This run uses the ASAP7 PDK with modified .lib files. The gates' delay, capacitance and power values were changed, so the results differ from those of the original ASAP7. The other PDK files (.lef, .gds, wire RC) are unchanged.

## config.mk

```make
export PLATFORM = asap7
export DESIGN_NAME = fwd_hazard_ctrl_flat
export DESIGN_NICKNAME = d
export VERILOG_FILES = /design/src/rtl/fwd_hazard_ctrl_if.sv /design/src/rtl/fwd_hazard_ctrl.sv /design/src/flat_wrapper.sv
export SDC_FILE = /design/constraint.sdc
export NUM_CORES = 1
export LEC_CHECK = 0
export BUFFER_PORTS_ARGS = -buffer_cell BUFx2_ASAP7_75t_R
export CAP_MARGIN = 20
export CORE_ASPECT_RATIO = 2
export CORE_UTILIZATION = 54
export CORNER = TC
export CTS_CLUSTER_SIZE = 40
export DETAILED_ROUTE_END_ITERATION = 10
export GPL_ROUTABILITY_DRIVEN = 1
export PLACE_DENSITY = 0.86
export RECOVER_POWER = 50
export SLEW_MARGIN = 20
export SYNTH_ARGS = -nofsm -noshare
export SYNTH_HDL_FRONTEND = slang
export SYNTH_SLANG_ARGS = --single-unit
export TC_NLDM_LIB_FILES = /design/modified/asap7sc7p5t_AO_RVT_TT_nldm_211120.lib /design/modified/asap7sc7p5t_INVBUF_RVT_TT_nldm_220122.lib /design/modified/asap7sc7p5t_OA_RVT_TT_nldm_211120.lib /design/modified/asap7sc7p5t_SIMPLE_RVT_TT_nldm_211120.lib /design/modified/asap7sc7p5t_SEQ_RVT_TT_nldm_220123.lib
```

## constraint.sdc

```tcl
# times in ps, capacitances in fF
create_clock -name clk -period 270 [get_ports clk]
set_input_delay 27 -clock clk [delete_from_list [all_inputs] [get_ports clk]]
set_output_delay 27 -clock clk [all_outputs]
set_load 2 [all_outputs]
```

## src/rtl/fwd_hazard_ctrl_if.sv

```systemverilog
// Hazard-controller interface: D-stage operand/producer info, MDU issue, and
// the forward-select / stall results returned to the pipeline.
interface fwd_hazard_ctrl_if #(
    parameter int unsigned NREAD = 2,
    parameter int unsigned TW    = 3
);
    logic                  D_valid;
    logic [NREAD*5-1:0]    D_src;
    logic [NREAD*TW-1:0]   D_tuse;
    logic [4:0]            D_dst;
    logic [TW-1:0]         D_tnew;
    logic                  D_is_md;
    logic                  E_md_start;
    logic                  E_md_is_div;
    logic                  stall;
    logic [NREAD*2-1:0]    D_fsel;
    logic [NREAD*2-1:0]    E_fsel;
    logic                  md_busy;

    modport master (
        output D_valid, D_src, D_tuse, D_dst, D_tnew, D_is_md, E_md_start, E_md_is_div,
        input  stall, D_fsel, E_fsel, md_busy
    );

    modport slave (
        input  D_valid, D_src, D_tuse, D_dst, D_tnew, D_is_md, E_md_start, E_md_is_div,
        output stall, D_fsel, E_fsel, md_busy
    );
endinterface

```

## src/rtl/fwd_hazard_ctrl.sv

```systemverilog
// Forwarding-select and stall controller: shadows E/M/W producer records,
// picks the nearest ready producer per read port, and interlocks on the MDU.
module fwd_hazard_ctrl #(
    parameter int unsigned NREAD    = 2,
    parameter int unsigned TW       = 3,
    parameter int unsigned MULT_CYC = 5,
    parameter int unsigned DIV_CYC  = 10
) (
    input  logic            clk,
    input  logic            reset_n,
    fwd_hazard_ctrl_if.slave hz
);
    localparam int unsigned CMAX = (DIV_CYC > MULT_CYC) ? DIV_CYC : MULT_CYC;
    localparam int unsigned CW   = $clog2(CMAX + 1);

    logic                r_e_valid, r_m_valid, r_w_valid;
    logic [4:0]          r_e_dst, r_m_dst, r_w_dst;
    logic [TW-1:0]       r_e_tnew, r_m_tnew, r_w_tnew;
    logic [NREAD*5-1:0]  r_e_src;
    logic [CW-1:0]       r_md_cnt;

    logic [NREAD-1:0]    w_stall_req;
    logic [NREAD*2-1:0]  w_d_fsel;
    logic [NREAD*2-1:0]  w_e_fsel;
    logic                w_e_viol;
    logic                w_md_busy;

    function automatic logic hit(input logic v, input logic [4:0] dst, input logic [4:0] src);
        return v && (dst != 5'd0) && (dst == src);
    endfunction

    function automatic logic [TW-1:0] dec_sat(input logic [TW-1:0] t);
        return (t == '0) ? '0 : t - 1'b1;
    endfunction

    always_comb begin
        logic [4:0]    w_src;
        logic [TW-1:0] w_tuse;
        logic [TW-1:0] w_tn;
        logic [1:0]    w_sel;
        logic          w_hit;
        w_stall_req = '0;
        w_d_fsel    = '0;
        w_e_fsel    = '0;
        w_e_viol    = 1'b0;
        w_src       = '0;
        w_tuse      = '0;
        w_tn        = '0;
        w_sel       = '0;
        w_hit       = 1'b0;
        for (int unsigned p = 0; p < NREAD; p++) begin
            w_src  = hz.D_src[5*p +: 5];
            w_tuse = hz.D_tuse[TW*p +: TW];
            w_hit  = 1'b1;
            w_tn   = '0;
            w_sel  = 2'd0;
            if (hit(r_e_valid, r_e_dst, w_src)) begin
                w_tn  = r_e_tnew;
                w_sel = 2'd1;
            end else if (hit(r_m_valid, r_m_dst, w_src)) begin
                w_tn  = r_m_tnew;
                w_sel = 2'd2;
            end else if (hit(r_w_valid, r_w_dst, w_src)) begin
                w_tn  = r_w_tnew;
                w_sel = 2'd3;
            end else begin
                w_hit = 1'b0;
            end
            // a matched producer not yet ready (but early enough) leaves the
            // select at 0; the E-stage select picks it up one cycle later
            if (w_hit) begin
                if (w_tn > w_tuse)
                    w_stall_req[p] = 1'b1;
                else if (w_tn == '0)
                    w_d_fsel[2*p +: 2] = w_sel;
            end

            w_src = r_e_src[5*p +: 5];
            if (r_e_valid) begin
                if (hit(r_m_valid, r_m_dst, w_src)) begin
                    w_e_fsel[2*p +: 2] = 2'd2;
                    w_e_viol = w_e_viol | (r_m_tnew != '0);
                end else if (hit(r_w_valid, r_w_dst, w_src)) begin
                    w_e_fsel[2*p +: 2] = 2'd3;
                    w_e_viol = w_e_viol | (r_w_tnew != '0);
                end
            end
        end
    end

    // busy is forced low while reset is asserted so the outputs stay quiet
    assign w_md_busy  = reset_n & ((r_md_cnt != '0) | hz.E_md_start);
    assign hz.md_busy = w_md_busy;
    assign hz.stall   = hz.D_valid & ((|w_stall_req) | (hz.D_is_md & w_md_busy));
    assign hz.D_fsel  = w_d_fsel;
    assign hz.E_fsel  = w_e_fsel;

    always_ff @(posedge clk or negedge reset_n) begin
        if (!reset_n) begin
            r_e_valid <= 1'b0;
            r_e_dst   <= '0;
            r_e_tnew  <= '0;
            r_e_src   <= '0;
            r_m_valid <= 1'b0;
            r_m_dst   <= '0;
            r_m_tnew  <= '0;
            r_w_valid <= 1'b0;
            r_w_dst   <= '0;
            r_w_tnew  <= '0;
        end else begin
            if (hz.stall) begin
                r_e_valid <= 1'b0;
                r_e_dst   <= '0;
                r_e_tnew  <= '0;
                r_e_src   <= '0;
            end else begin
                r_e_valid <= hz.D_valid;
                r_e_dst   <= hz.D_dst;
                r_e_tnew  <= hz.D_tnew;
                r_e_src   <= hz.D_src;
            end
            r_m_valid <= r_e_valid;
            r_m_dst   <= r_e_dst;
            r_m_tnew  <= dec_sat(r_e_tnew);
            r_w_valid <= r_m_valid;
            r_w_dst   <= r_m_dst;
            r_w_tnew  <= dec_sat(r_m_tnew);
        end
    end

    always_ff @(posedge clk or negedge reset_n) begin
        if (!reset_n)
            r_md_cnt <= '0;
        else if (hz.E_md_start)
            r_md_cnt <= hz.E_md_is_div ? CW'(DIV_CYC) : CW'(MULT_CYC);
        else if (r_md_cnt != '0)
            r_md_cnt <= r_md_cnt - 1'b1;
    end

`ifndef SYNTHESIS
    a_e_fwd_ready: assert property (@(posedge clk) disable iff (!reset_n) !w_e_viol);
`endif
endmodule

```

## src/flat_wrapper.sv

```systemverilog
// flat-port wrapper written by rule: the top's interface ports become plain ports
module fwd_hazard_ctrl_flat 
#(
    parameter int unsigned NREAD    = 2,
    parameter int unsigned TW       = 3,
    parameter int unsigned MULT_CYC = 5,
    parameter int unsigned DIV_CYC  = 10
)
  (clk, reset_n, hz_D_valid, hz_D_src, hz_D_tuse, hz_D_dst, hz_D_tnew, hz_D_is_md, hz_E_md_start, hz_E_md_is_div, hz_stall, hz_D_fsel, hz_E_fsel, hz_md_busy);
  fwd_hazard_ctrl_if #(.NREAD(NREAD), .TW(TW)) hz_i ();
  input  logic clk;
  input  logic reset_n;
  input wire logic [$bits(hz_i.D_valid)-1:0] hz_D_valid;
  input wire logic [$bits(hz_i.D_src)-1:0] hz_D_src;
  input wire logic [$bits(hz_i.D_tuse)-1:0] hz_D_tuse;
  input wire logic [$bits(hz_i.D_dst)-1:0] hz_D_dst;
  input wire logic [$bits(hz_i.D_tnew)-1:0] hz_D_tnew;
  input wire logic [$bits(hz_i.D_is_md)-1:0] hz_D_is_md;
  input wire logic [$bits(hz_i.E_md_start)-1:0] hz_E_md_start;
  input wire logic [$bits(hz_i.E_md_is_div)-1:0] hz_E_md_is_div;
  output wire logic [$bits(hz_i.stall)-1:0] hz_stall;
  output wire logic [$bits(hz_i.D_fsel)-1:0] hz_D_fsel;
  output wire logic [$bits(hz_i.E_fsel)-1:0] hz_E_fsel;
  output wire logic [$bits(hz_i.md_busy)-1:0] hz_md_busy;
  assign hz_i.D_valid = hz_D_valid;
  assign hz_i.D_src = hz_D_src;
  assign hz_i.D_tuse = hz_D_tuse;
  assign hz_i.D_dst = hz_D_dst;
  assign hz_i.D_tnew = hz_D_tnew;
  assign hz_i.D_is_md = hz_D_is_md;
  assign hz_i.E_md_start = hz_E_md_start;
  assign hz_i.E_md_is_div = hz_E_md_is_div;
  assign hz_stall = hz_i.stall;
  assign hz_D_fsel = hz_i.D_fsel;
  assign hz_E_fsel = hz_i.E_fsel;
  assign hz_md_busy = hz_i.md_busy;
  fwd_hazard_ctrl #(.NREAD(NREAD), .TW(TW), .MULT_CYC(MULT_CYC), .DIV_CYC(DIV_CYC)) u_core (.clk(clk), .reset_n(reset_n), .hz(hz_i));
endmodule
```

## asap7_excerpts/config.mk

```make
# Some lines of asap7/config.mk
# The design's config.mk overrides what is set with ?=.
export DONT_USE_CELLS          = *x1p*_ASAP7* *xp*_ASAP7*
export DONT_USE_CELLS          += SDF* ICG*
export IO_PLACER_H             ?= M4
export IO_PLACER_V             ?= M5
export PLACE_DENSITY ?= 0.60
export MIN_ROUTING_LAYER       ?= M2
export MIN_CLK_ROUTING_LAYER   ?= M4
export MAX_ROUTING_LAYER       ?= M7
```

## asap7_excerpts/tech.lef

```lef
# Some lines of asap7/lef/asap7_tech_1x_201209.lef
LAYER M2
  TYPE ROUTING ;
  DIRECTION HORIZONTAL ;
  WIDTH 0.018 ;
  PITCH 0.045 0.036 ;
END M2
LAYER M3
  TYPE ROUTING ;
  DIRECTION VERTICAL ;
  PITCH 0.036 ;
  WIDTH 0.018 ;
END M3
LAYER M4
  TYPE ROUTING ;
  DIRECTION HORIZONTAL ;
  PITCH 0.048 ;
  WIDTH 0.024 ;
END M4
LAYER M5
  TYPE ROUTING ;
  DIRECTION VERTICAL ;
  PITCH 0.048 ;
  WIDTH 0.024 ;
END M5
LAYER M6
  TYPE ROUTING ;
  DIRECTION HORIZONTAL ;
  PITCH 0.064 ;
  WIDTH 0.032 ;
END M6
LAYER M7
  TYPE ROUTING ;
  DIRECTION VERTICAL ;
  PITCH 0.064 ;
  WIDTH 0.032 ;
  TYPE ROUTING ;
  DIRECTION VERTICAL ;
END M7
# Some lines of asap7/lef/asap7sc7p5t_28_R_1x_220121a.lef
SITE asap7sc7p5t
  CLASS CORE ;
  SIZE 0.054 BY 0.270 ;
END asap7sc7p5t
```

## asap7_excerpts/setRC.tcl

```tcl
# Some lines of asap7/setRC.tcl
# Resistance in kohm and capacitance in fF, per um of wire. Final timing uses extracted values instead.
set_layer_rc -layer M2 -resistance 4.62311E-02 -capacitance 1.84542E-01
set_layer_rc -layer M3 -resistance 3.63251E-02 -capacitance 1.53955E-01
set_layer_rc -layer M4 -resistance 2.03083E-02 -capacitance 1.89434E-01
set_layer_rc -layer M5 -resistance 1.93005E-02 -capacitance 1.71593E-01
set_layer_rc -layer M6 -resistance 1.18619E-02 -capacitance 1.76146E-01
set_layer_rc -layer M7 -resistance 1.25311E-02 -capacitance 1.47030E-01
set_wire_rc -signal -resistance 3.23151E-02 -capacitance 1.73323E-01
set_wire_rc -clock -resistance 5.13971E-02 -capacitance 1.44549E-01
```

## asap7_excerpts/modified/cells.lib

```liberty
/* modified .lib (not the original values) */
/* Excerpt of the modified library that the flow read. It holds, for a selection of cell families,
   the type with the most total area after synthesis of the first run. Some cells of the worst setup
   path after synthesis of the first run are included. Delay tables are given for some arcs of that
   path, cut to the rows and columns near its slews and loads. Of an arc's conditions, only those
   that set its delay on the path are kept. Further tables are examples, with their first few index
   points only. All files have the units and conditions of the first. Other cells, attributes and
   tables are omitted. */
/* /design/modified/asap7sc7p5t_AO_RVT_TT_nldm_211120.lib (modified) */
library (asap7sc7p5t_AO_RVT_TT_nldm_211120) {
  delay_model : table_lookup;
  capacitive_load_unit (1,ff);
  leakage_power_unit : "1pW";
  time_unit : "1ps";
  voltage_unit : "1V";
  input_threshold_pct_fall : 50;
  input_threshold_pct_rise : 50;
  nom_voltage : 0.7;
  output_threshold_pct_fall : 50;
  output_threshold_pct_rise : 50;
  slew_lower_threshold_pct_fall : 10;
  slew_lower_threshold_pct_rise : 10;
  slew_upper_threshold_pct_fall : 90;
  slew_upper_threshold_pct_rise : 90;
  lu_table_template (delay_template_7x7_x1) {
    variable_1 : input_net_transition;
    variable_2 : total_output_net_capacitance;
  }
  cell (AO32x1_ASAP7_75t_R) {
    area : 0.11664;
    leakage_power () {
      value : 53.5266;
    }
    pin (Y) {
      direction : output;
      function : "(A1 * A2 * A3) + (B1 * B2)";
      timing () {
        related_pin : "B1";
        timing_sense : positive_unate;
        timing_type : combinational;
        when : "(A1 * A2 * !A3 * B2)";
        cell_fall (delay_template_7x7_x1) {
          index_1 ("10, 20, 40");
          index_2 ("0.72, 1.44");
          values ( \
            "21.2735, 23.8139", \
            "23.3734, 25.8484", \
            "28.0727, 30.5377" \
          );
        }
      }
    }
    pin (A1) {
      direction : input;
      capacitance : 0.447135;
      rise_capacitance : 0.443675;
      fall_capacitance : 0.447135;
    }
    pin (A2) {
      direction : input;
      capacitance : 0.371016;
      rise_capacitance : 0.371016;
      fall_capacitance : 0.367732;
    }
    pin (A3) {
      direction : input;
      capacitance : 0.414141;
      rise_capacitance : 0.414141;
      fall_capacitance : 0.410335;
    }
    pin (B1) {
      direction : input;
      capacitance : 0.394315;
      rise_capacitance : 0.394315;
      fall_capacitance : 0.394303;
    }
    pin (B2) {
      direction : input;
      capacitance : 0.357008;
      rise_capacitance : 0.357008;
      fall_capacitance : 0.351972;
    }
  }
}
/* /design/modified/asap7sc7p5t_INVBUF_RVT_TT_nldm_220122.lib (modified) */
library (asap7sc7p5t_INVBUF_RVT_TT_nldm_211120) {
  lu_table_template (delay_template_7x7_x1) {
    variable_1 : input_net_transition;
    variable_2 : total_output_net_capacitance;
  }
  cell (BUFx2_ASAP7_75t_R) {
    area : 0.0729;
    leakage_power () {
      value : 84.5841;
    }
    pin (Y) {
      direction : output;
      function : "A";
    }
    pin (A) {
      direction : input;
      capacitance : 0.560993;
      rise_capacitance : 0.560993;
      fall_capacitance : 0.560941;
    }
  }
  cell (BUFx6f_ASAP7_75t_R) {
    area : 0.1458;
    pin (Y) {
      direction : output;
      function : "A";
      timing () {
        related_pin : "A";
        timing_sense : positive_unate;
        timing_type : combinational;
        cell_fall (delay_template_7x7_x1) {
          index_1 ("5, 10, 20, 40");
          index_2 ("2.88, 5.76, 11.52");
          values ( \
            "13.636, 15.5697, 18.8031", \
            "15.2098, 17.1451, 20.3851", \
            "18.2839, 20.1919, 23.4322", \
            "23.4554, 25.458, 28.8109" \
          );
        }
      }
    }
    pin (A) {
      direction : input;
      capacitance : 1.26301;
      rise_capacitance : 1.26177;
      fall_capacitance : 1.26301;
    }
  }
  cell (INVx1_ASAP7_75t_R) {
    area : 0.04374;
    leakage_power () {
      value : 31.7185;
    }
    pin (Y) {
      direction : output;
      function : "!A";
      timing () {
        related_pin : "A";
        timing_sense : negative_unate;
        timing_type : combinational;
        cell_rise (delay_template_7x7_x1) {
          index_1 ("5, 10, 20");
          index_2 ("0.72, 1.44");
          values ( \
            "5.94015, 8.46348", \
            "7.48145, 9.98967", \
            "9.97015, 13.131" \
          );
        }
      }
    }
    pin (A) {
      direction : input;
      capacitance : 0.719116;
      rise_capacitance : 0.719116;
      fall_capacitance : 0.718791;
    }
  }
}
/* /design/modified/asap7sc7p5t_OA_RVT_TT_nldm_211120.lib (modified) */
library (asap7sc7p5t_OA_RVT_TT_nldm_211120) {
  lu_table_template (delay_template_7x7_x1) {
    variable_1 : input_net_transition;
    variable_2 : total_output_net_capacitance;
  }
  power_lut_template (power_template_7x7_x1) {
    variable_1 : input_transition_time;
    variable_2 : total_output_net_capacitance;
  }
  cell (OA31x2_ASAP7_75t_R) {
    area : 0.2187;
    leakage_power () {
      value : 97.4722;
    }
    pin (Y) {
      direction : output;
      function : "(A1 * B1) + (A2 * B1) + (A3 * B1)";
      timing () {
        related_pin : "A1";
        timing_sense : positive_unate;
        timing_type : combinational;
        cell_rise (delay_template_7x7_x1) {
          index_1 ("5, 10");
          index_2 ("1.44, 2.88");
          values ( \
            "17.4601, 19.9891", \
            "18.3602, 20.8845" \
          );
        }
      }
      internal_power () {
        related_pin : "B1";
        when : "(!A1 * !A2 * A3)";
        rise_power (power_template_7x7_x1) {
          index_1 ("5, 10, 20");
          index_2 ("1.44, 2.88, 5.76");
          values ( \
            "0.153014, 0.158727, 0.165943", \
            "0.15087, 0.156734, 0.1639", \
            "0.146969, 0.151814, 0.158279" \
          );
        }
      }
    }
    pin (A1) {
      direction : input;
      capacitance : 0.872938;
      rise_capacitance : 0.856907;
      fall_capacitance : 0.872938;
    }
    pin (A2) {
      direction : input;
      capacitance : 0.877454;
      rise_capacitance : 0.863029;
      fall_capacitance : 0.877454;
    }
    pin (A3) {
      direction : input;
      capacitance : 1.053;
      rise_capacitance : 1.053;
      fall_capacitance : 1.05155;
    }
    pin (B1) {
      direction : input;
      capacitance : 0.496782;
      rise_capacitance : 0.496782;
      fall_capacitance : 0.489109;
    }
  }
}
/* /design/modified/asap7sc7p5t_SIMPLE_RVT_TT_nldm_211120.lib (modified) */
library (asap7sc7p5t_SIMPLE_RVT_TT_nldm_211120) {
  lu_table_template (delay_template_7x7_x1) {
    variable_1 : input_net_transition;
    variable_2 : total_output_net_capacitance;
  }
  power_lut_template (power_template_7x7_x1) {
    variable_1 : input_transition_time;
    variable_2 : total_output_net_capacitance;
  }
  cell (AND4x1_ASAP7_75t_R) {
    area : 0.10206;
    leakage_power () {
      value : 79.2299;
    }
    pin (Y) {
      direction : output;
      function : "(A * B * C * D)";
      timing () {
        related_pin : "A";
        timing_sense : positive_unate;
        timing_type : combinational;
        cell_rise (delay_template_7x7_x1) {
          index_1 ("5, 10");
          index_2 ("0.72, 1.44, 2.88");
          values ( \
            "19.2838, 22.3043, 27.4155", \
            "20.1103, 23.1566, 28.2302" \
          );
        }
      }
    }
    pin (A) {
      direction : input;
      capacitance : 0.499481;
      rise_capacitance : 0.498509;
      fall_capacitance : 0.499481;
    }
    pin (B) {
      direction : input;
      capacitance : 0.464118;
      rise_capacitance : 0.464118;
      fall_capacitance : 0.454582;
    }
    pin (C) {
      direction : input;
      capacitance : 0.461415;
      rise_capacitance : 0.461415;
      fall_capacitance : 0.450316;
    }
    pin (D) {
      direction : input;
      capacitance : 0.476934;
      rise_capacitance : 0.476934;
      fall_capacitance : 0.466034;
    }
  }
  cell (NAND2x1_ASAP7_75t_R) {
    area : 0.08748;
    leakage_power () {
      value : 66.6019;
    }
    pin (Y) {
      direction : output;
      function : "(!A) + (!B)";
      timing () {
        related_pin : "A";
        timing_sense : negative_unate;
        timing_type : combinational;
        cell_rise (delay_template_7x7_x1) {
          index_1 ("5, 10, 20");
          index_2 ("0.72, 1.44, 2.88");
          values ( \
            "6.12249, 7.87137, 11.2825", \
            "7.13457, 8.94086, 12.3406", \
            "9.29291, 11.0652, 14.507" \
          );
        }
      }
    }
    pin (A) {
      direction : input;
      capacitance : 0.871361;
      rise_capacitance : 0.871361;
      fall_capacitance : 0.839494;
    }
    pin (B) {
      direction : input;
      capacitance : 0.871491;
      rise_capacitance : 0.870182;
      fall_capacitance : 0.871491;
    }
  }
  cell (NOR3x1_ASAP7_75t_R) {
    area : 0.16038;
    leakage_power () {
      value : 78.6962;
    }
    pin (Y) {
      direction : output;
      function : "(!A * !B * !C)";
      timing () {
        related_pin : "A";
        timing_sense : negative_unate;
        timing_type : combinational;
        cell_rise (delay_template_7x7_x1) {
          index_1 ("5, 10, 20");
          index_2 ("0.72, 1.44");
          values ( \
            "7.78885, 10.3284", \
            "8.93358, 11.5436", \
            "10.9709, 13.9724" \
          );
        }
      }
    }
    pin (A) {
      direction : input;
      capacitance : 1.63164;
      rise_capacitance : 1.63164;
      fall_capacitance : 1.62782;
    }
    pin (B) {
      direction : input;
      capacitance : 1.58498;
      rise_capacitance : 1.52144;
      fall_capacitance : 1.58498;
    }
    pin (C) {
      direction : input;
      capacitance : 1.53165;
      rise_capacitance : 1.4614;
      fall_capacitance : 1.53165;
    }
  }
  cell (OR2x2_ASAP7_75t_R) {
    area : 0.08748;
    pin (Y) {
      direction : output;
      function : "(A) + (B)";
      timing () {
        related_pin : "B";
        timing_sense : positive_unate;
        timing_type : combinational;
        cell_fall (delay_template_7x7_x1) {
          index_1 ("10, 20, 40, 80");
          index_2 ("1.44, 2.88");
          values ( \
            "17.833, 20.3666", \
            "20.2181, 22.7521", \
            "24.6169, 27.189", \
            "30.8247, 33.5116" \
          );
        }
      }
    }
    pin (A) {
      direction : input;
      capacitance : 0.506717;
      rise_capacitance : 0.495458;
      fall_capacitance : 0.506717;
    }
    pin (B) {
      direction : input;
      capacitance : 0.520764;
      rise_capacitance : 0.520764;
      fall_capacitance : 0.519559;
    }
  }
  cell (OR3x1_ASAP7_75t_R) {
    area : 0.08748;
    leakage_power () {
      value : 56.3083;
    }
    pin (Y) {
      direction : output;
      function : "(A) + (B) + (C)";
    }
    pin (A) {
      direction : input;
      capacitance : 0.591509;
      rise_capacitance : 0.591509;
      fall_capacitance : 0.589412;
    }
    pin (B) {
      direction : input;
      capacitance : 0.553062;
      rise_capacitance : 0.541743;
      fall_capacitance : 0.553062;
    }
    pin (C) {
      direction : input;
      capacitance : 0.553348;
      rise_capacitance : 0.540973;
      fall_capacitance : 0.553348;
    }
  }
  cell (OR4x1_ASAP7_75t_R) {
    area : 0.10206;
    pin (Y) {
      direction : output;
      function : "(A) + (B) + (C) + (D)";
      timing () {
        related_pin : "D";
        timing_sense : positive_unate;
        timing_type : combinational;
        cell_fall (delay_template_7x7_x1) {
          index_1 ("5, 10");
          index_2 ("0.72, 1.44");
          values ( \
            "27.1388, 30.1512", \
            "27.8866, 30.8897" \
          );
        }
      }
    }
    pin (A) {
      direction : input;
      capacitance : 0.596175;
      rise_capacitance : 0.596175;
      fall_capacitance : 0.592498;
    }
    pin (B) {
      direction : input;
      capacitance : 0.551855;
      rise_capacitance : 0.541074;
      fall_capacitance : 0.551855;
    }
    pin (C) {
      direction : input;
      capacitance : 0.547777;
      rise_capacitance : 0.537029;
      fall_capacitance : 0.547777;
    }
    pin (D) {
      direction : input;
      capacitance : 0.567232;
      rise_capacitance : 0.554792;
      fall_capacitance : 0.567232;
    }
  }
  cell (OR4x2_ASAP7_75t_R) {
    area : 0.11664;
    pin (Y) {
      direction : output;
      function : "(A) + (B) + (C) + (D)";
      timing () {
        related_pin : "C";
        timing_sense : positive_unate;
        timing_type : combinational;
        cell_fall (delay_template_7x7_x1) {
          index_1 ("5, 10");
          index_2 ("2.88, 5.76");
          values ( \
            "36.5926, 42.0896", \
            "37.4148, 42.8877" \
          );
        }
      }
    }
    pin (A) {
      direction : input;
      capacitance : 0.594252;
      rise_capacitance : 0.594252;
      fall_capacitance : 0.593237;
    }
    pin (B) {
      direction : input;
      capacitance : 0.551577;
      rise_capacitance : 0.539858;
      fall_capacitance : 0.551577;
    }
    pin (C) {
      direction : input;
      capacitance : 0.548324;
      rise_capacitance : 0.536945;
      fall_capacitance : 0.548324;
    }
    pin (D) {
      direction : input;
      capacitance : 0.565738;
      rise_capacitance : 0.553435;
      fall_capacitance : 0.565738;
    }
  }
  cell (TIEHIx1_ASAP7_75t_R) {
    area : 0.04374;
    leakage_power () {
      value : 0.692698;
    }
    pin (H) {
      direction : output;
      function : "1";
    }
  }
  cell (XNOR2x2_ASAP7_75t_R) {
    area : 0.16038;
    leakage_power () {
      value : 160.845;
    }
    pin (Y) {
      direction : output;
      function : "(A * B) + (!A * !B)";
      timing () {
        related_pin : "A";
        timing_sense : positive_unate;
        timing_type : combinational;
        when : "B";
        cell_rise (delay_template_7x7_x1) {
          index_1 ("5, 10");
          index_2 ("1.44, 2.88");
          values ( \
            "12.9596, 15.1467", \
            "13.6429, 15.8297" \
          );
        }
      }
      internal_power () {
        related_pin : "B";
        when : "!A";
        rise_power (power_template_7x7_x1) {
          index_1 ("5, 10");
          index_2 ("1.44, 2.88, 5.76");
          values ( \
            "0.328093, 0.333344, 0.338505", \
            "0.32544, 0.330474, 0.335446" \
          );
        }
      }
    }
    pin (A) {
      direction : input;
      capacitance : 1.20609;
      rise_capacitance : 1.20081;
      fall_capacitance : 1.20609;
    }
    pin (B) {
      direction : input;
      capacitance : 1.16603;
      rise_capacitance : 1.16603;
      fall_capacitance : 1.03635;
    }
  }
}
/* /design/modified/asap7sc7p5t_SEQ_RVT_TT_nldm_220123.lib (modified) */
library (asap7sc7p5t_SEQ_RVT_TT_nldm_220123) {
  lu_table_template (delay_template_7x7) {
    variable_1 : input_net_transition;
    variable_2 : total_output_net_capacitance;
  }
  power_lut_template (passive_power_template_7x1) {
    variable_1 : input_transition_time;
  }
  cell (DFFASRHQNx1_ASAP7_75t_R) {
    area : 0.37908;
    leakage_power () {
      value : 216.416;
    }
    pin (QN) {
      direction : output;
      function : "IQN";
      timing () {
        related_pin : "CLK";
        timing_sense : non_unate;
        timing_type : rising_edge;
        cell_fall (delay_template_7x7) {
          index_1 ("5, 10");
          index_2 ("0.72, 1.44");
          values ( \
            "34.0056, 37.7865", \
            "35.1181, 38.9076" \
          );
        }
      }
    }
    pin (CLK) {
      direction : input;
      capacitance : 0.425867;
      rise_capacitance : 0.425867;
      fall_capacitance : 0.424208;
      internal_power () {
        when : "(!D * !RESETN * !SETN * !QN)";
        rise_power (passive_power_template_7x1) {
          index_1 ("5, 10, 20");
          values ( \
            "0.141517, 0.139977, 0.137391" \
          );
        }
      }
    }
    pin (D) {
      direction : input;
      capacitance : 0.516745;
      rise_capacitance : 0.516745;
      fall_capacitance : 0.514055;
    }
    pin (RESETN) {
      direction : input;
      capacitance : 0.680607;
      rise_capacitance : 0.680607;
      fall_capacitance : 0.678338;
    }
    pin (SETN) {
      direction : input;
      capacitance : 0.993094;
      rise_capacitance : 0.991061;
      fall_capacitance : 0.993094;
    }
    ff (IQN,IQNN) {
      clear : "!SETN";
      clocked_on : "CLK";
      next_state : "!D";
      preset : "!RESETN";
    }
  }
}
```

# results with the modified .lib
# Yosys cells after proc, flatten, opt, wreduce, memory -nomap -nowiden
# Index checks and enable logic that the tools add are counted.
op_classes:
  div: 0
  muxes: 43
  add_sub_neg: 3
  reduce_logical: 23
  n_lt_le_gt_ge: 2
  n_eq_ne: 10
  n_mul: 0
  bitwise_logic: 5
  shifts: 0
ops:
  columns: ["op", "count"]
  rows:
  - ["equality test 5 bit", 10]
  - ["2-to-1 mux 2 bit", 18]
  - ["2-to-1 mux 3 bit", 9]
  - ["nonzero test 5 bit", 3]
  - ["logical AND 1 bit", 13]
  - ["zero test 3 bit", 4]
  - ["2-to-1 mux 4 bit", 3]
  - ["2-to-1 mux 1 bit", 11]
  - ["2-to-1 mux 10 bit", 1]
  - ["> comparator 3 bit", 2]
  - ["subtractor 3 x 1 -> 3 bit (second input constant)", 2]
  - ["2-to-1 mux 5 bit", 1]
  - ["nonzero test 4 bit", 1]
  - ["subtractor 4 x 1 -> 4 bit (second input constant)", 1]
  - ["bitwise AND 1 bit", 3]
  - ["OR 1 bit", 2]
  - ["nonzero test 2 bit", 1]
  - ["OR reduction 2 bit", 1]
word_totals:
  latch_bits: 0
  register_bits: 41
  mem_bits_rw: 0
  word_cells: 97
  romBits: 0
  input_bits: 30
  memories: 0

# Depth between registers and ports, before layout
# Gate-level depths: netlist of the first run.
logic_depth:
  depth_word: 13
  mapped_depth: 10
  mapped_depth_nobuf: 7

# Worst setup path after synthesis of the first run
# Ideal clock, no wire load.
synth_timing:
  path_kind: "register to register"
  startpoint: "register u_core.r_w_dst[4]"
  endpoint: "register u_core.r_e_src[0]"
  setup_slack_ps: -11.8
  synth_period_minus_slack_ps: 281.8
  setup_ps: 4.8
  path_buffers: 3
  arrival_time_ps: 276.9
  stages_incl_launch_ff: 11
  path_cell_list: "DFFASRHQNx1 -> BUFx6f -> AO22x1 -> OR5x1 -> OR2x2 -> OR4x1 -> AO32x1 -> OR4x2 -> BUFx6f -> AO32x1 -> BUFx3"
synth_between:
  elab_chain_len: 13
synth_lines:
  columns: ["item", "line_no", "source"]
  rows:
  - ["from (decl)", "fwd_hazard_ctrl.sv:17", "logic [4:0] r_e_dst, r_m_dst, r_w_dst;"]
  - ["from (signal assigned)", "fwd_hazard_ctrl.sv:126", "r_w_dst <= r_m_dst;"]
  - ["nonzero test 5 bit", "fwd_hazard_ctrl.sv:29", "return v && (dst != 5'd0) && (dst == src);"]
  - ["logical AND 1 bit (2 in a row)", "fwd_hazard_ctrl.sv:29", null]
  - ["2-to-1 mux 3 bit", "fwd_hazard_ctrl.sv:63", "end else if (hit(r_w_valid, r_w_dst, w_src)) begin"]
  - ["2-to-1 mux 3 bit", "fwd_hazard_ctrl.sv:60", "end else if (hit(r_m_valid, r_m_dst, w_src)) begin"]
  - ["2-to-1 mux 3 bit", "fwd_hazard_ctrl.sv:57", "if (hit(r_e_valid, r_e_dst, w_src)) begin"]
  - ["> comparator 3 bit", "fwd_hazard_ctrl.sv:72", "if (w_tn > w_tuse)"]
  - ["2-to-1 mux 1 bit", "fwd_hazard_ctrl.sv:72", null]
  - ["2-to-1 mux 1 bit", "fwd_hazard_ctrl.sv:71", "if (w_hit) begin"]
  - ["OR reduction 2 bit (*)", "fwd_hazard_ctrl.sv:94", "assign hz.stall = hz.D_valid & ((|w_stall_req) | (hz.D_is_md & w_md_busy));"]
  - ["OR 1 bit (*)", "fwd_hazard_ctrl.sv:94", null]
  - ["bitwise AND 1 bit (*)", "fwd_hazard_ctrl.sv:94", null]
  - ["2-to-1 mux 10 bit (*)", "fwd_hazard_ctrl.sv:111", "if (hz.stall) begin"]
  - ["to (signal assigned)", "fwd_hazard_ctrl.sv:120", "r_e_src <= hz.D_src;"]
  - ["to (decl)", "fwd_hazard_ctrl.sv:19", "logic [NREAD*5-1:0] r_e_src;"]
# Mark *: on every way between the ends. The rest lies on a longest branch, timed or not.
# A chain may end at the register's enable or synchronous reset.

# Final worst setup path of the first run
layout_timing:
  startpoint: "register u_core.r_w_dst[4]"
  endpoint: "output port hz_D_fsel[3]"
layout_between:
  elab_chain_len: 10
layout_lines:
  columns: ["item", "line_no", "source"]
  rows:
  - ["nonzero test 5 bit", "fwd_hazard_ctrl.sv:29", null]
  - ["logical AND 1 bit", "fwd_hazard_ctrl.sv:29", null]
  - ["logical AND 1 bit (*)", "fwd_hazard_ctrl.sv:29", null]
  - ["parallel branches: the longest is 6 deep, another holds > comparator 3 bit", null, null]
  - ["2-to-1 mux 2 bit (*)", "fwd_hazard_ctrl.sv:71", null]
  - ["to (decl)", "flat_wrapper.sv:22", "output wire logic [$bits(hz_i.D_fsel)-1:0] hz_D_fsel;"]
# Mark *: on every way between the ends.

# Cells and area after synthesis of the first run, for the excerpt's cell types
synth_cell_usage:
  columns: ["lib_cell", "count", "area_um2"]
  rows:
  - ["DFFASRHQNx1", 41, 15.542]
  - ["OA31x2", 19, 4.155]
  - ["XNOR2x2", 24, 3.849]
  - ["AO32x1", 19, 2.216]
  - ["BUFx2", 17, 1.239]
  - ["NAND2x1", 13, 1.137]
  - ["AND4x1", 10, 1.021]
  - ["INVx1", 23, 1.006]
  - ["NOR3x1", 5, 0.802]
  - ["BUFx6f", 5, 0.729]
  - ["OR3x1", 8, 0.700]
  - ["OR2x2", 7, 0.612]
  - ["OR4x1", 3, 0.306]
  - ["OR4x2", 1, 0.117]
  - ["TIEHIx1", 1, 0.044]
  - ["types not in the excerpt (24)", 113, 13.968]
  - ["total", 309, 47.443]

# Slew, load and delay along the worst setup path after synthesis of the first run
# Ideal clock, no wire load.
synth_launch:
  path_kind: "register to register"
  launch_clk_at_ps: 0.0
synth_arcs:
  columns: ["lib_cell", "arc", "edge_in_out", "in_slew_ps", "load_fF", "arc_delay_ps", "t_out_ps"]
  rows:
  - ["DFFASRHQNx1", "CLK->QN", "rise->fall", 0.0, 1.26, 35.7, 35.7]
  - ["BUFx6f", "A->Y", "fall->fall", 17.0, 5.62, 19.2, 54.9]
  - ["AO22x1", "A1->Y", "fall->fall", 9.6, 0.52, 18.4, 73.3]
  - ["OR5x1", "A->Y", "fall->fall", 7.2, 2.31, 34.1, 107.4]
  - ["OR2x2", "B->Y", "fall->fall", 20.4, 1.83, 21.0, 128.4]
  - ["OR4x1", "D->Y", "fall->fall", 9.3, 1.26, 30.0, 158.5]
  - ["AO32x1", "B1->Y", "fall->fall", 13.3, 0.93, 22.7, 181.2]
  - ["OR4x2", "C->Y", "fall->fall", 9.6, 5.29, 41.9, 223.1]
  - ["BUFx6f", "A->Y", "fall->fall", 22.9, 4.48, 20.1, 243.2]
  - ["AO32x1", "A1->Y", "fall->fall", 8.7, 0.66, 19.7, 262.9]
  - ["BUFx3", "A->Y", "fall->fall", 8.4, 0.51, 14.1, 276.9]
synth_path_end:
  arrival_time_ps: 276.9
  required_time_ps: 265.2
  setup_slack_ps: -11.8

# results with the modified .lib
==> impl.org, run 1 <==
** Layout
- In the layout the commonest cells are BUFx2_ASAP7_75t_R (48), DFFASRHQNx1_ASAP7_75t_R (41), TIEHIx1_ASAP7_75t_R (41).
- Of the cells placed in the final design, the portion with a size suffix greater than 1 is 48.8%.
- After the last flow step, the layout net total stands at 437.
- 0 antenna diodes ended up in the layout.
- Count of fill cells added during filler insertion :: 342
- The library cell used most frequently in the layout, excluding fill and tap cells, is BUFx2_ASAP7_75t_R.
- The finished cells cover 57.7 um^2.
- Relative to the synthesized area, the layout overhead comes to 21.6%.

** Floorplan
- IO Pins :: 40
- Area of the core :: 85.4 um^2
- The floorplan step defined a die boundary enclosing 132 um^2.
- In this run the vertical extent of the chip is 15.3 um.
- Num rows :: 48
- The initial utilization of the core area, before any placement, comes to 55.6%.
- Die boundary width :: 8.63 um

** Timing
- Worst Max-Slew Pin Slew :: 149 ps
- Final setup viols :: 7
- The final hold violation count is 0.
- F_max :: 3.13 GHz
- The worst path in the final design needs a cycle of around 320 ps, including I/O delays and setup.
- Setup repair after global routing missed its margin :: true
- Once routing completed, OpenROAD measured the worst setup slack at -49.3 ps.
- For the final database, setup skew stands at 3.24 ps.
- Final hold analysis gives a worst-case slack of 4.94 ps.
- Sum of negative setup slack :: -192 ps
- Headroom to the max-slew limit came out at 53.4%.
- Max-slew violation count :: 0
- Part of the cycle the worst path needs :: 118%

** CTS
- Clock tree synthesis selected as its root buffer the cell BUFx4_ASAP7_75t_R.
- Clock input transition at the sequential cells of the worst setup and hold paths :: approximately 21 ps
- Number of levels the H-tree was split into :: 2
- Cts bufs inserted :: 5
- CTS Sinks :: 41
- TritonCTS built the clock tree.
- The later pin in the worst-skew pair is clocked with a latency of between 40 and 50 ps.
- Largest buffer count on any clock path :: 2

** Worst setup path
- Startpoint class of the critical path :: flip-flop
- STA puts the critical path data required time at roughly 240 ps.
- The largest single stage delay on the critical path is 51 ps.
- The worst register-to-register path has a depth of 7.
- STA classifies the critical path endpoint as an output port.
- Along the worst path, the maximum fanout reaches 4.
- Cell repeated most along the worst path :: OA211x2_ASAP7_75t_R
- RR Endpoint :: u_core.r_e_src[8]
- The signal on the critical path passes through AO22x1, OR5x1, OR2x2, OR4x1, AO32x1, OA211x2, OA211x2, BUFx6f.
- Family with the most delay on the worst path :: compound AO/OA/AOI/OAI gates
- Cell at the slowest stage of the critical path :: DFFASRHQNx1_ASAP7_75t_R
- Launch instance of the worst register-to-register path :: u_core.r_w_dst[4]
- Crit path DAT :: 292 ps
- Setup slack on the worst reg-to-reg path comes out at -0.3 ps.
- Crit path buf inv count :: 1
- The worst setup path is of the flip-flop to output port kind.

** Placed design
- Before CTS, the worst setup slack after placement is 1.67 ps.
- Global placement routability congestion :: between 0.5 and 0.6
- Detailed placement finished with a half-perimeter wire length of 794 um.
- In this run the cell area measured after placement is 54.7 um^2.
- Number of port buffers :: 39

** Synthesis
- Yosys warning total :: 1
- Post-Syn Instances :: 309
- Part of the Yosys area used for sequential elements :: 32.8%
- #FFs+latches synth :: 41
- Combined area of all synthesized cells :: approximately 47 um^2
- Each instance of the synthesized netlist takes up on average 0.154 um^2.
- After synthesis, the netlist uses 39 different library cells.

** Worst hold path
- Number of stages on the worst hold path :: 2
- In this run the most critical hold path is launched from hz_D_src[2].
- End point of the most critical hold path :: u_core.r_e_src[2]
- The min-delay analysis places its worst path in the category input pin to flip-flop.

** Pwr
- IR analysis of the VDD net gives a maximum drop of 2.13 mV.
- Total leakage power :: 26.6 nW
- Dividing total power by cell area gives a power density of 6430 mW/mm^2.

** Global routing
- Global route overflow :: 0
- The via count of the first global-routing pass came to 3306.
- Global-route wire length before repair :: about 1600 um
- Entering global routing, the biggest net connects 42 pins.
- GRT Util Overall :: approximately 10%

** Drt
- Routed Wire Length :: 1060 um
- Via total after detailed routing :: approximately 3400
- In this run the remaining antenna-violating nets after routing total 0.
- In the routed design, unresolved DRC markers number 0.
- Detail-routed via count per cell :: 6.73
- Initial DRT Pass Iterations :: 4
- For this block, the initial DRC count from the detailed router was 57.
- After detailed routing, the average wire length per cell comes to 2.10 um.

** Flow run
- The tool flagged a number of max-cap violations equal to 0.

** Status
- Status :: finished with violations
- The final reports fail on negative setup slack.
-- cells in the mapped netlist --
cell | n | share of area, %
AND2x2_ASAP7_75t_R | 10 | 1.8
AND3x1_ASAP7_75t_R | 5 | 0.92
AND4x1_ASAP7_75t_R | 10 | 2.2
AND5x1_ASAP7_75t_R | 4 | 0.98
AND5x2_ASAP7_75t_R | 1 | 0.61
AO211x2_ASAP7_75t_R | 3 | 1.5
AO21x1_ASAP7_75t_R | 6 | 1.1
AO22x1_ASAP7_75t_R | 1 | 0.28
AO32x1_ASAP7_75t_R | 19 | 4.7
AOI211x1_ASAP7_75t_R | 1 | 0.37
AOI21x1_ASAP7_75t_R | 6 | 1.5
AOI221x1_ASAP7_75t_R | 1 | 0.43
AOI22x1_ASAP7_75t_R | 1 | 0.31
BUFx2_ASAP7_75t_R | 17 | 2.6
BUFx3_ASAP7_75t_R | 12 | 2.2
BUFx4f_ASAP7_75t_R | 3 | 0.74
BUFx6f_ASAP7_75t_R | 5 | 1.5
DFFASRHQNx1_ASAP7_75t_R | 41 | 33
INVx1_ASAP7_75t_R | 23 | 2.1
NAND2x1_ASAP7_75t_R | 13 | 2.4
NOR2x1_ASAP7_75t_R | 8 | 1.5
NOR3x1_ASAP7_75t_R | 5 | 1.7
OA211x2_ASAP7_75t_R | 4 | 0.98
OA21x2_ASAP7_75t_R | 8 | 1.7
OA221x2_ASAP7_75t_R | 2 | 0.98
OA22x2_ASAP7_75t_R | 1 | 0.31
OA31x2_ASAP7_75t_R | 19 | 8.8
OA33x2_ASAP7_75t_R | 1 | 0.31
OAI21x1_ASAP7_75t_R | 6 | 1.5
OAI22x1_ASAP7_75t_R | 2 | 0.61
OR2x2_ASAP7_75t_R | 7 | 1.3
OR3x1_ASAP7_75t_R | 8 | 1.5
OR4x1_ASAP7_75t_R | 3 | 0.65
OR4x2_ASAP7_75t_R | 1 | 0.25
OR5x1_ASAP7_75t_R | 4 | 0.98
TIEHIx1_ASAP7_75t_R | 1 | 0.092
XNOR2x1_ASAP7_75t_R | 2 | 0.74
XNOR2x2_ASAP7_75t_R | 24 | 8.1
XOR2x2_ASAP7_75t_R | 21 | 7.1
-- cell type report --
cell class	count	area (um^2)	share of cell area (%)
repair buffers	88	8.08	14.0
inverters	23	1.01	1.74
multi-input cells	207	27.7	47.9
well taps	96	2.80	4.85
clock buffers	6	0.714	1.24
flip-flops and latches	41	15.5	26.9
tie cells	41	1.79	3.11
clock inverters	2	0.117	0.202
-- routing by layer --
| metal | GRT usage (%) | vias to the layer above | wire length, um |
|---|---|---|---|
| M5 | 3.63 | 0 | 45 |
| M6 | 0 | 0 | 0 |
| M4 | 2.10 | 34 | 93 |
| M3 | 25.4 | 222 | 638 |
| M1 | - | 1249 | - |
| M2 | 16.6 | 1885 | 284 |
| M7 | 0 | - | 0 |
-- power breakdown --
| part | leakage (nW) | internal (mW) | switching [mW] |
|---|---|---|---|
| sequential | 5.50 | 0.0900 | 0.0278 |
| clock | 0.624 | 0.0391 | 0.0600 |
| combinational | 20.5 | 0.0759 | 0.0785 |
-- worst max path at each step --
stage,from,endpoint,slack [ps],cells after the start
4_1_cts,u_core.r_w_dst[4],hz_D_fsel[3],-48,8
3_5_place_dp,u_core.r_w_dst[4],hz_D_fsel[3],2,8
2_1_floorplan,u_core.r_w_dst[4],u_core.r_e_src[0],-9,10
3_3_place_gp,u_core.r_w_dst[4],hz_D_fsel[3],4,8
5_1_grt,u_core.r_w_dst[4],hz_D_fsel[3],-55,8
6_report,u_core.r_w_dst[4],hz_D_fsel[3],-49,8
-- metrics by stage --
step           util [%]  std cells  total power, mW
2_1_floorplan         -        349            0.234
3_3_place_gp       64.0        477            0.260
3_5_place_dp       64.0        477            0.263
4_1_cts            67.2        502            0.366
5_1_grt            67.6        504            0.383
6_report           67.6        504            0.371
-- cells by family (layout without fill, tap and decap cells) --
logic type | after synthesis | after routing | synth area share [%]
AOI/OAI and AO/OA | 81 | 81 | 25.3
xor gates and xnor gates | 47 | 47 | 15.9
buffers and inverters | 60 | 119 | 9.22
DFF | 41 | 41 | 32.8
other | 1 | 41 | 0.0922
and+or+nand+nor | 79 | 79 | 16.7
-- flip-flops by register name, indices dropped and copies added (netlist names) --
signal and flops:
u_core.r_m_valid 1, u_core.r_md_cnt 4, u_core.r_m_tnew 3, u_core.r_e_src 10
u_core.r_w_tnew 3, u_core.r_m_dst 5, u_core.r_w_valid 1, u_core.r_e_tnew 3
u_core.r_e_valid 1, u_core.r_w_dst 5, u_core.r_e_dst 5
-- what timing repair did --
| item | 4_1_cts | 5_1_grt |
|---|---|---|
| resized for setup | 12 | 2 |
| endpoints found under the setup margin | 5 | 21 |
| endpoints found under the hold margin | 13 | 0 |
| hold buffers | 13 | 0 |
| pin swaps | 14 | 7 |
| setup buffers | 4 | 2 |
(Power assumes the default switching activity.)
==> run 2: changes to the inputs <==
--- a/config.mk
+++ b/config.mk
@@ -7,14 +7,16 @@
 export LEC_CHECK = 0
 export BUFFER_PORTS_ARGS = -buffer_cell BUFx2_ASAP7_75t_R
 export CAP_MARGIN = 20
-export CORE_ASPECT_RATIO = 2
+export CORE_ASPECT_RATIO = 1.5
 export CORE_UTILIZATION = 54
 export CORNER = TC
 export CTS_CLUSTER_SIZE = 40
 export DETAILED_ROUTE_END_ITERATION = 10
 export GPL_ROUTABILITY_DRIVEN = 1
+export MAX_ROUTING_LAYER = M5
 export PLACE_DENSITY = 0.86
 export RECOVER_POWER = 50
+export SKIP_LAST_GASP = 1
 export SLEW_MARGIN = 20
 export SYNTH_ARGS = -nofsm -noshare
 export SYNTH_HDL_FRONTEND = slang
# results with the modified .lib
==> run 2 against run 1 <==
The flow still finishes with violations (negative setup slack). Sequential power barely moved. Routed wire length fell by 7.1%. Sequential share of layout area rose by 0.23 points. Register-to-register slack improved by 6 ps. Via count fell by 1.6%. Combinational power barely moved. Cell count fell by 1.6%. Design area fell by 0.86%. Critical path depth did not move. Critical endpoint unchanged. Largest power group unchanged.
==> impl.org, run 2 (synthesis gave the netlist of run 1 again) <==
** Status
- The flow ran to the end, but the final reports show violations.
- Failing checks :: negative setup slack

** Drt
- Detail-routed via count per cell :: 6.73
- The count of nets left with antenna violations once routing finished came out at 0.
- Iter 0 DRT Violations :: 78
- After detailed routing, the average wire length per cell comes to roughly 2.0 um.
- For this block, the via count after detailed routing is between 3000 and 4000.
- Initial DRT Pass Iterations :: 4
- The final layout contains routed wiring with a total length of between 900 and 1000 um.
- Number of design rule violations left after detail routing :: 0

** Pwr
- Switching share of power :: 44.4%
- Sequential cells burn 32.0% of the power.
- Total leakage power :: 26.2 nW
- IR analysis of the VDD net gives a maximum drop of 2.73 mV.
- Pwr Density :: 6450 mW/mm^2
- The analysis attributes to net switching a power of 0.164 mW.
- Per report_power, the combinational group accounts for around two fifths of the total.
- Cell Int Power :: 0.205 mW
- The clock network is responsible for 26.7% of the overall power.

** Flow run
- The tool flagged a number of max-cap violations equal to 0.

** CTS
- The H-tree was split into 2 levels.
- TritonCTS built the clock tree.
- Clock latency on the worst-skew pair :: 49 ps
- CTS Sinks :: 41
- CTS Root Buffer Type :: BUFx4_ASAP7_75t_R
- Largest buffer count on any clock path :: 2
- After clock tree synthesis, the clock-pin slew on the worst setup and hold paths is about 21 ps.
- Counting the buffers created by CTS gives 5.

** Worst setup path
- Crit path buf inv count :: 1
- Counting stages on the worst path, the most repeated cell is OA211x2_ASAP7_75t_R.
- The largest individual stage delay along the critical path comes from the cell DFFASRHQNx1_ASAP7_75t_R.
- Startpoint class of the critical path :: flip-flop
- Peak per-stage delay on the critical path :: 52 ps
- Worst path cell trace :: AO22x1, OR5x1, OR2x2, OR4x1, AO32x1, OA211x2, OA211x2, BUFx6f
- STA puts the critical path data arrival time at 291 ps.
- Crit path required time :: 243 ps
- Among cell families on the critical path, the largest total delay comes from compound AO/OA/AOI/OAI gates.
- Largest fanout on the critical path :: 5
- The worst setup path is of the flip-flop to output port kind.
- The worst setup path is captured at an output port.

** Layout
- In the final design database the tool counted 441 nets.
- The register with the most flip-flops in the layout has 10 of them.
- The area growth from synthesis to layout is 20.6%.
- Layout cell share with drive strength beyond 1 :: 49.0%
- After filler insertion, the fill cell instance count of the layout stands at 373.
- Post-layout instance count excluding filler cells :: around 500
- Commonest non-fill, non-tap cells in the layout :: BUFx2_ASAP7_75t_R (48), DFFASRHQNx1_ASAP7_75t_R (41), TIEHIx1_ASAP7_75t_R (41)
- Largest register by flop count :: u_core.r_e_src
- Cells fill about two thirds of the core in the end.
- The number of antenna diodes in the final layout is 0.
- Leading cell type in the layout, fill and taps excluded :: BUFx2_ASAP7_75t_R

** Timing
- Worst Setup Slack, final :: -48.1 ps
- Setup violations remaining at the end of the flow were counted as 6.
- Timing would allow up to 3.14 GHz.
- The total count of max-transition violations in the final report was 0.
- The worst pin sits at a relative slew slack of 54.2%.
- For the finished layout, the period the worst path requires is 318 ps.
- The clock arrives with about 3.4 ps of skew.
- The worst path uses 118% of the clock period.
- For the pin with the worst max-slew slack, the measured transition is 147 ps.
- Hold Vio Cnt, Final :: 0
- Setup repair after global routing missed its margin :: true

** Global routing
- The first global-routing pass estimated 1590 um of wire.
- Number of global-route vias before repair :: 3273
- The total overflow left after global routing is 0.
- Entering global routing, the biggest net connects 42 pins.
- In the global route stage, overall resource usage came out at 13.0%.

** Placed design
- Number of port buffers :: 39
- Global placement routability congestion :: 0.582
- Count of placed standard cells including taps :: 471
- DP HPWL :: roughly 800 um

** Floorplan
- The die is 13.5 um tall.
- The die is 9.65 um wide.
- Area of the core :: approximately 86 um^2
- The die covers 130 um^2.
- Num rows :: 42
- Once the floorplan was initialized, standard cells occupied 54.9% of the core.
- IO Pins :: 40

** Worst hold path
- Class of the worst hold path :: input pin to flip-flop
run 2: changes by cell type in the layout (fill, tap and decap cells not counted):
cell                 before  now
BUFx12f_ASAP7_75t_R       1    0
BUFx4f_ASAP7_75t_R        1    0
AND3x4_ASAP7_75t_R        1    0
BUFx6f_ASAP7_75t_R       15   12
BUFx3_ASAP7_75t_R        23   32
AND3x1_ASAP7_75t_R        4    5
run 2: worst reg2reg max path, delay by kind of cell (launching register included):
kind            cells  stage delay (ps)
xor+xnor            1               23
simple gates        1               41
compound gates      5              121
buf+inv             1               24
flops               1               51
run 2: routing by layer:
metal | part of all wire [%] | GRT usage, % | vias to the layer above | wire, um
M2 | 28 | 18.0 | 1825 | 278
M1 | - | - | 1258 | -
M5 | 2.4 | 2.59 | 0 | 24
M7 | 0 | - | - | 0
M4 | 8.3 | 1.91 | 26 | 82
M6 | 0 | - | 0 | 0
M3 | 61 | 24.7 | 228 | 599
run 2: cell type report:
class	instances	area [um^2]	share of cell area (%)
clock buffers	6	0.714	1.25
clock inverters	2	0.117	0.204
inverters	23	1.01	1.76
multi-input cells	207	27.5	48.1
flip-flops and latches	41	15.5	27.2
well taps	84	2.45	4.28
tie cells	41	1.79	3.13
repair buffers	92	8.05	14.1
run 2: worst paths after layout:
check | from | to | slack (ps) | depth (start not counted)
max reg2reg | u_core.r_w_dst[3] | u_core.r_e_src[2] | 5 | 8
max in group asynchronous | reset_n | u_core.r_m_tnew[0] | 210 | 2
min in group asynchronous | reset_n | u_core.r_e_dst[4] | 30 | 2
min | hz_D_src[1] | u_core.r_e_src[1] | 5 | 2
min reg2reg | u_core.r_e_dst[3] | u_core.r_m_dst[3] | 42 | 1
max | u_core.r_w_dst[4] | hz_D_fsel[3] | -48 | 8
run 2: per-stage QoR:
stage	power [mW]	setup WS, ps	instance area [um^2]	setup TNS, ps	hold WS, ps
detailed placement	0.265	0.836	54.7	0	44.7
CTS	0.366	-49.4	57.1	-190	3.83
finish	0.369	-48.1	57.2	-185	4.54
global route	0.382	-54.7	57.2	-230	3.65
global placement	0.261	1.65	54.7	0	44.2
floorplan	0.234	-8.73	49.2	-78.6	13.2
run 2: power groups by stage:
| stage | combinational, mW | sequential [mW] | clock (mW) |
|---|---|---|---|
| 6_report | 0.152 | 0.118 | 0.0983 |
| 2_1_floorplan | 0.122 | 0.111 | 0 |
| 3_3_place_gp | 0.141 | 0.120 | 0 |
| 4_1_cts | 0.150 | 0.118 | 0.0979 |
| 5_1_grt | 0.159 | 0.120 | 0.103 |
| 3_5_place_dp | 0.144 | 0.120 | 0 |
run 2: timing repair:
| item | CTS | global route |
|---|---|---|
| hold buffers | 13 | 0 |
| endpoints found under the setup margin | 5 | 16 |
| gates cloned | 0 | 0 |
| setup buffers | 2 | 2 |
| gates resized for setup | 11 | 0 |
| hold endpoints to repair | 13 | 0 |
| pin swaps | 13 | 3 |
==> run 3: changes to the inputs <==
--- a/config.mk
+++ b/config.mk
@@ -8,13 +8,14 @@
 export BUFFER_PORTS_ARGS = -buffer_cell BUFx2_ASAP7_75t_R
 export CAP_MARGIN = 20
 export CORE_ASPECT_RATIO = 1.5
-export CORE_UTILIZATION = 54
+export CORE_UTILIZATION = 55
 export CORNER = TC
+export CTS_BUF_LIST = BUFx4_ASAP7_75t_R
 export CTS_CLUSTER_SIZE = 40
 export DETAILED_ROUTE_END_ITERATION = 10
 export GPL_ROUTABILITY_DRIVEN = 1
 export MAX_ROUTING_LAYER = M5
-export PLACE_DENSITY = 0.86
+export PLACE_DENSITY = 0.87
 export RECOVER_POWER = 50
 export SKIP_LAST_GASP = 1
 export SLEW_MARGIN = 20
==> constraint.sdc (replaced) <==
# times in ps, capacitances in fF
create_clock -name clk -period 270 [get_ports clk]
set_input_delay 27 -clock clk [delete_from_list [all_inputs] [get_ports clk]]
set_output_delay 27 -clock clk [all_outputs]
set_load 10 [all_outputs]
# results with the modified .lib
==> run 3 against run 2 <==
The flow still finishes with violations (negative setup slack). Fmax fell by 2.8%. Cell count is 1.8% higher. Routed wire length rose by 13%. Via count grew 7.8%. Global-route usage is 1.3 points higher. Worst setup slack got worse by 9.2 ps. Non-clock buffer count up 11. Critical endpoint unchanged.
==> impl.org, run 3 (synthesis gave the netlist of run 1 again) <==
** Status
- Status :: finished with violations
- Failing checks :: negative setup slack

** Drt
- Across all layers, the routed design uses 3598 vias.
- The detailed router finished its first iteration with around 100 violations.
- After detailed routing, the average wire length per cell comes to 2.20 um.
- For this run, design rule violations remaining after detail routing come to 0.
- WL M2 :: approximately 330 um
- Initial DRT Pass Iterations :: 4
- The final layout contains routed wiring with a total length of 1110 um.
- The count of nets left with antenna violations once routing finished came out at 0.
- Detail-routed via count per cell :: 7.12
- Wire length on M3 :: between 600 and 700 um
- Wire segments on M4 add up to 108 um in the final route.

** Global routing
- The first global-routing pass estimated 1740 um of wire.
- GRT Util Overall :: 14.3%
- The via count of the first global-routing pass is ~3300.
- Entering global routing, the biggest net connects 42 pins.
- Global route overflow :: 0

** CTS
- Number of levels the H-tree was split into :: 2
- Clock latency on the worst-skew pair :: 49 ps
- Cts bufs inserted :: 5
- Clock-pin slew was measured on the worst setup and hold paths at 23 ps.
- In this run the deepest clock path goes through 2 buffers.
- CTS Root Buffer Type :: BUFx4_ASAP7_75t_R
- Clock tree from TritonCTS :: done
- Counting every sink on the clock net gives between 40 and 50.

** Timing
- The final hold violation count came to 0.
- Derived from the worst setup path, the maximum achievable clock frequency is 3.05 GHz.
- Max-slew violation count :: 0
- Worst Setup Slack, final :: -57.4 ps
- Tmin final :: 327 ps
- Setup violations remaining at the end of the flow were counted as 23.
- Across all hold checks on the routed design, the worst slack comes to 2.28 ps.
- Part of the cycle the worst path needs :: 121%
- Worst Max-Slew Pin Slew :: around 150 ps
- Setup repair after global routing could not meet its margin everywhere.
- Measured against its own limit, the worst slew margin works out to 52.0%.
- The clock arrives with 3.37 ps of skew.

** Floorplan
- Area of the core :: 83.1 um^2
- In this run the vertical extent of the chip is 13.4 um.
- In this run the count of I/O pins placed on the die edge is 40.
- For this configuration, the core starts out at a cell density of 57.1%.
- Die boundary width :: about 9.6 um
- In this run the core area contains 41 standard-cell rows.
- The floorplan step defined a die boundary enclosing roughly 130 um^2.

** Placed design
- Prior to clock tree synthesis, the placed netlist has a worst setup slack of -13.0 ps.
- After legalization and detailed placement, the total HPWL measured 789 um.
- The congestion estimate from routability-driven global placement came to 0.612.
- In this run the cell area measured after placement is ~56 um^2.
- The number of placed instances, taps included, is 479.
- Input and output buffers added on the ports amount to 39.

** Layout
- Post-layout instance count excluding filler cells :: 505
- The register with the most flip-flops in the layout has 10 of them.
- Commonest non-fill, non-tap cells in the layout :: BUFx2_ASAP7_75t_R (45), DFFASRHQNx1_ASAP7_75t_R (41), TIEHIx1_ASAP7_75t_R (41)
- Post-route standard cell area excluding fillers :: 58.5 um^2
- Leading cell type in the layout, fill and taps excluded :: BUFx2_ASAP7_75t_R
- Counting the fill cells in the layout gives 320.
- Nets :: 452
- Cells with a size suffix above 1 make up 50.6% of the layout.
- Cells fill 70.5% of the core in the end.
- Relative to the synthesized area, the layout overhead comes to 23.4%.
- More flip-flops sit in one register than any other, and that register is u_core.r_e_src.
- The number of antenna diodes in the final layout is 0.

** Worst hold path
- Class of the worst hold path :: input pin to flip-flop

** Worst setup path
- The critical path in this run is classified as flip-flop to output port.
- Startpoint class of the critical path :: flip-flop
- STA puts the critical path data required time at 243 ps.
- Of all nets on the critical path, the largest fanout is 3.
- Setup crit end kind :: output port
- For the worst setup path, the data arrival time is 300 ps.

** Pwr
- Across the VDD grid, the largest voltage drop is 2.26 mV.
- Total leakage power :: between 20 and 30 nW
- For this design the ratio of total power to cell area is ~6500 mW/mm^2.

** Flow run
- Max-cap violations :: 0
==> run 3: layout make-up <==
cell class	instances	area, um^2	share of cell area [%]
tap	82	2.39	4.08
sequential	41	15.5	26.6
inverter	23	1.01	1.72
multi-input combinational	207	27.6	47.1
timing repair buffer	103	9.52	16.3
tie	41	1.79	3.06
clock buffer	5	0.510	0.872
clock inverter	3	0.219	0.374
==> run 3: final timing paths <==
check / startpoint / end / slack, ps / depth (start not counted)
hold / removal: hz_D_src[6] / u_core.r_e_src[6] / 2 / 2
hold reg to reg: u_core.r_e_tnew[2] / u_core.r_m_tnew[2] / 42 / 1
setup reg to reg: u_core.r_w_dst[4] / u_core.r_e_src[3] / -12 / 10
min in group asynchronous: reset_n / u_core.r_e_src[2] / 27 / 2
max in group asynchronous: reset_n / u_core.r_w_tnew[2] / 208 / 2
setup / recovery: u_core.r_w_dst[4] / hz_D_fsel[3] / -57 / 8
==> run 3: worst max-delay path, cell delays in order, from the launching register on <==
cell and delay (ps):
DFFASRHQNx1_ASAP7_75t_R 48, AO22x2_ASAP7_75t_R 22, OR5x1_ASAP7_75t_R 41, OR2x2_ASAP7_75t_R 20, OR4x1_ASAP7_75t_R 29, AO32x1_ASAP7_75t_R 25
OA211x2_ASAP7_75t_R 23, OA211x2_ASAP7_75t_R 23, BUFx6f_ASAP7_75t_R 19
==> run 3: power by group <==
group / total [mW] / switching [mW] / internal [mW]
Sequential: 0.118 / 0.0281 / 0.0899
Combinational: 0.167 / 0.0863 / 0.0805
Clock: 0.0935 / 0.0647 / 0.0288
Total: 0.378 / 0.179 / 0.199
==> run 3: stage by stage <==
stage | power, mW | TNS, ps
2_1_floorplan | 0.239 | -84.7
3_3_place_gp | 0.270 | -38.6
3_5_place_dp | 0.274 | -89.8
4_1_cts | 0.370 | -215
5_1_grt | 0.389 | -436
6_report | 0.378 | -351
==> run 3: layer usage <==
layer | share of wire [%] | vias to the layer above | GRT usage (%)
M1 | - | 1279 | -
M2 | 29 | 1981 | 21.3
M3 | 58 | 296 | 26.3
M4 | 9.7 | 42 | 2.26
M5 | 2.8 | 0 | 2.54
M6 | 0 | 0 | -
M7 | 0 | - | -
==> run 3: timing repair <==
item	4_1_cts	5_1_grt
hold buffers	13	1
pin swaps	10	6
gates resized for setup	23	7
setup endpoints to repair	26	28
hold endpoints to repair	13	1
setup buffers	5	2
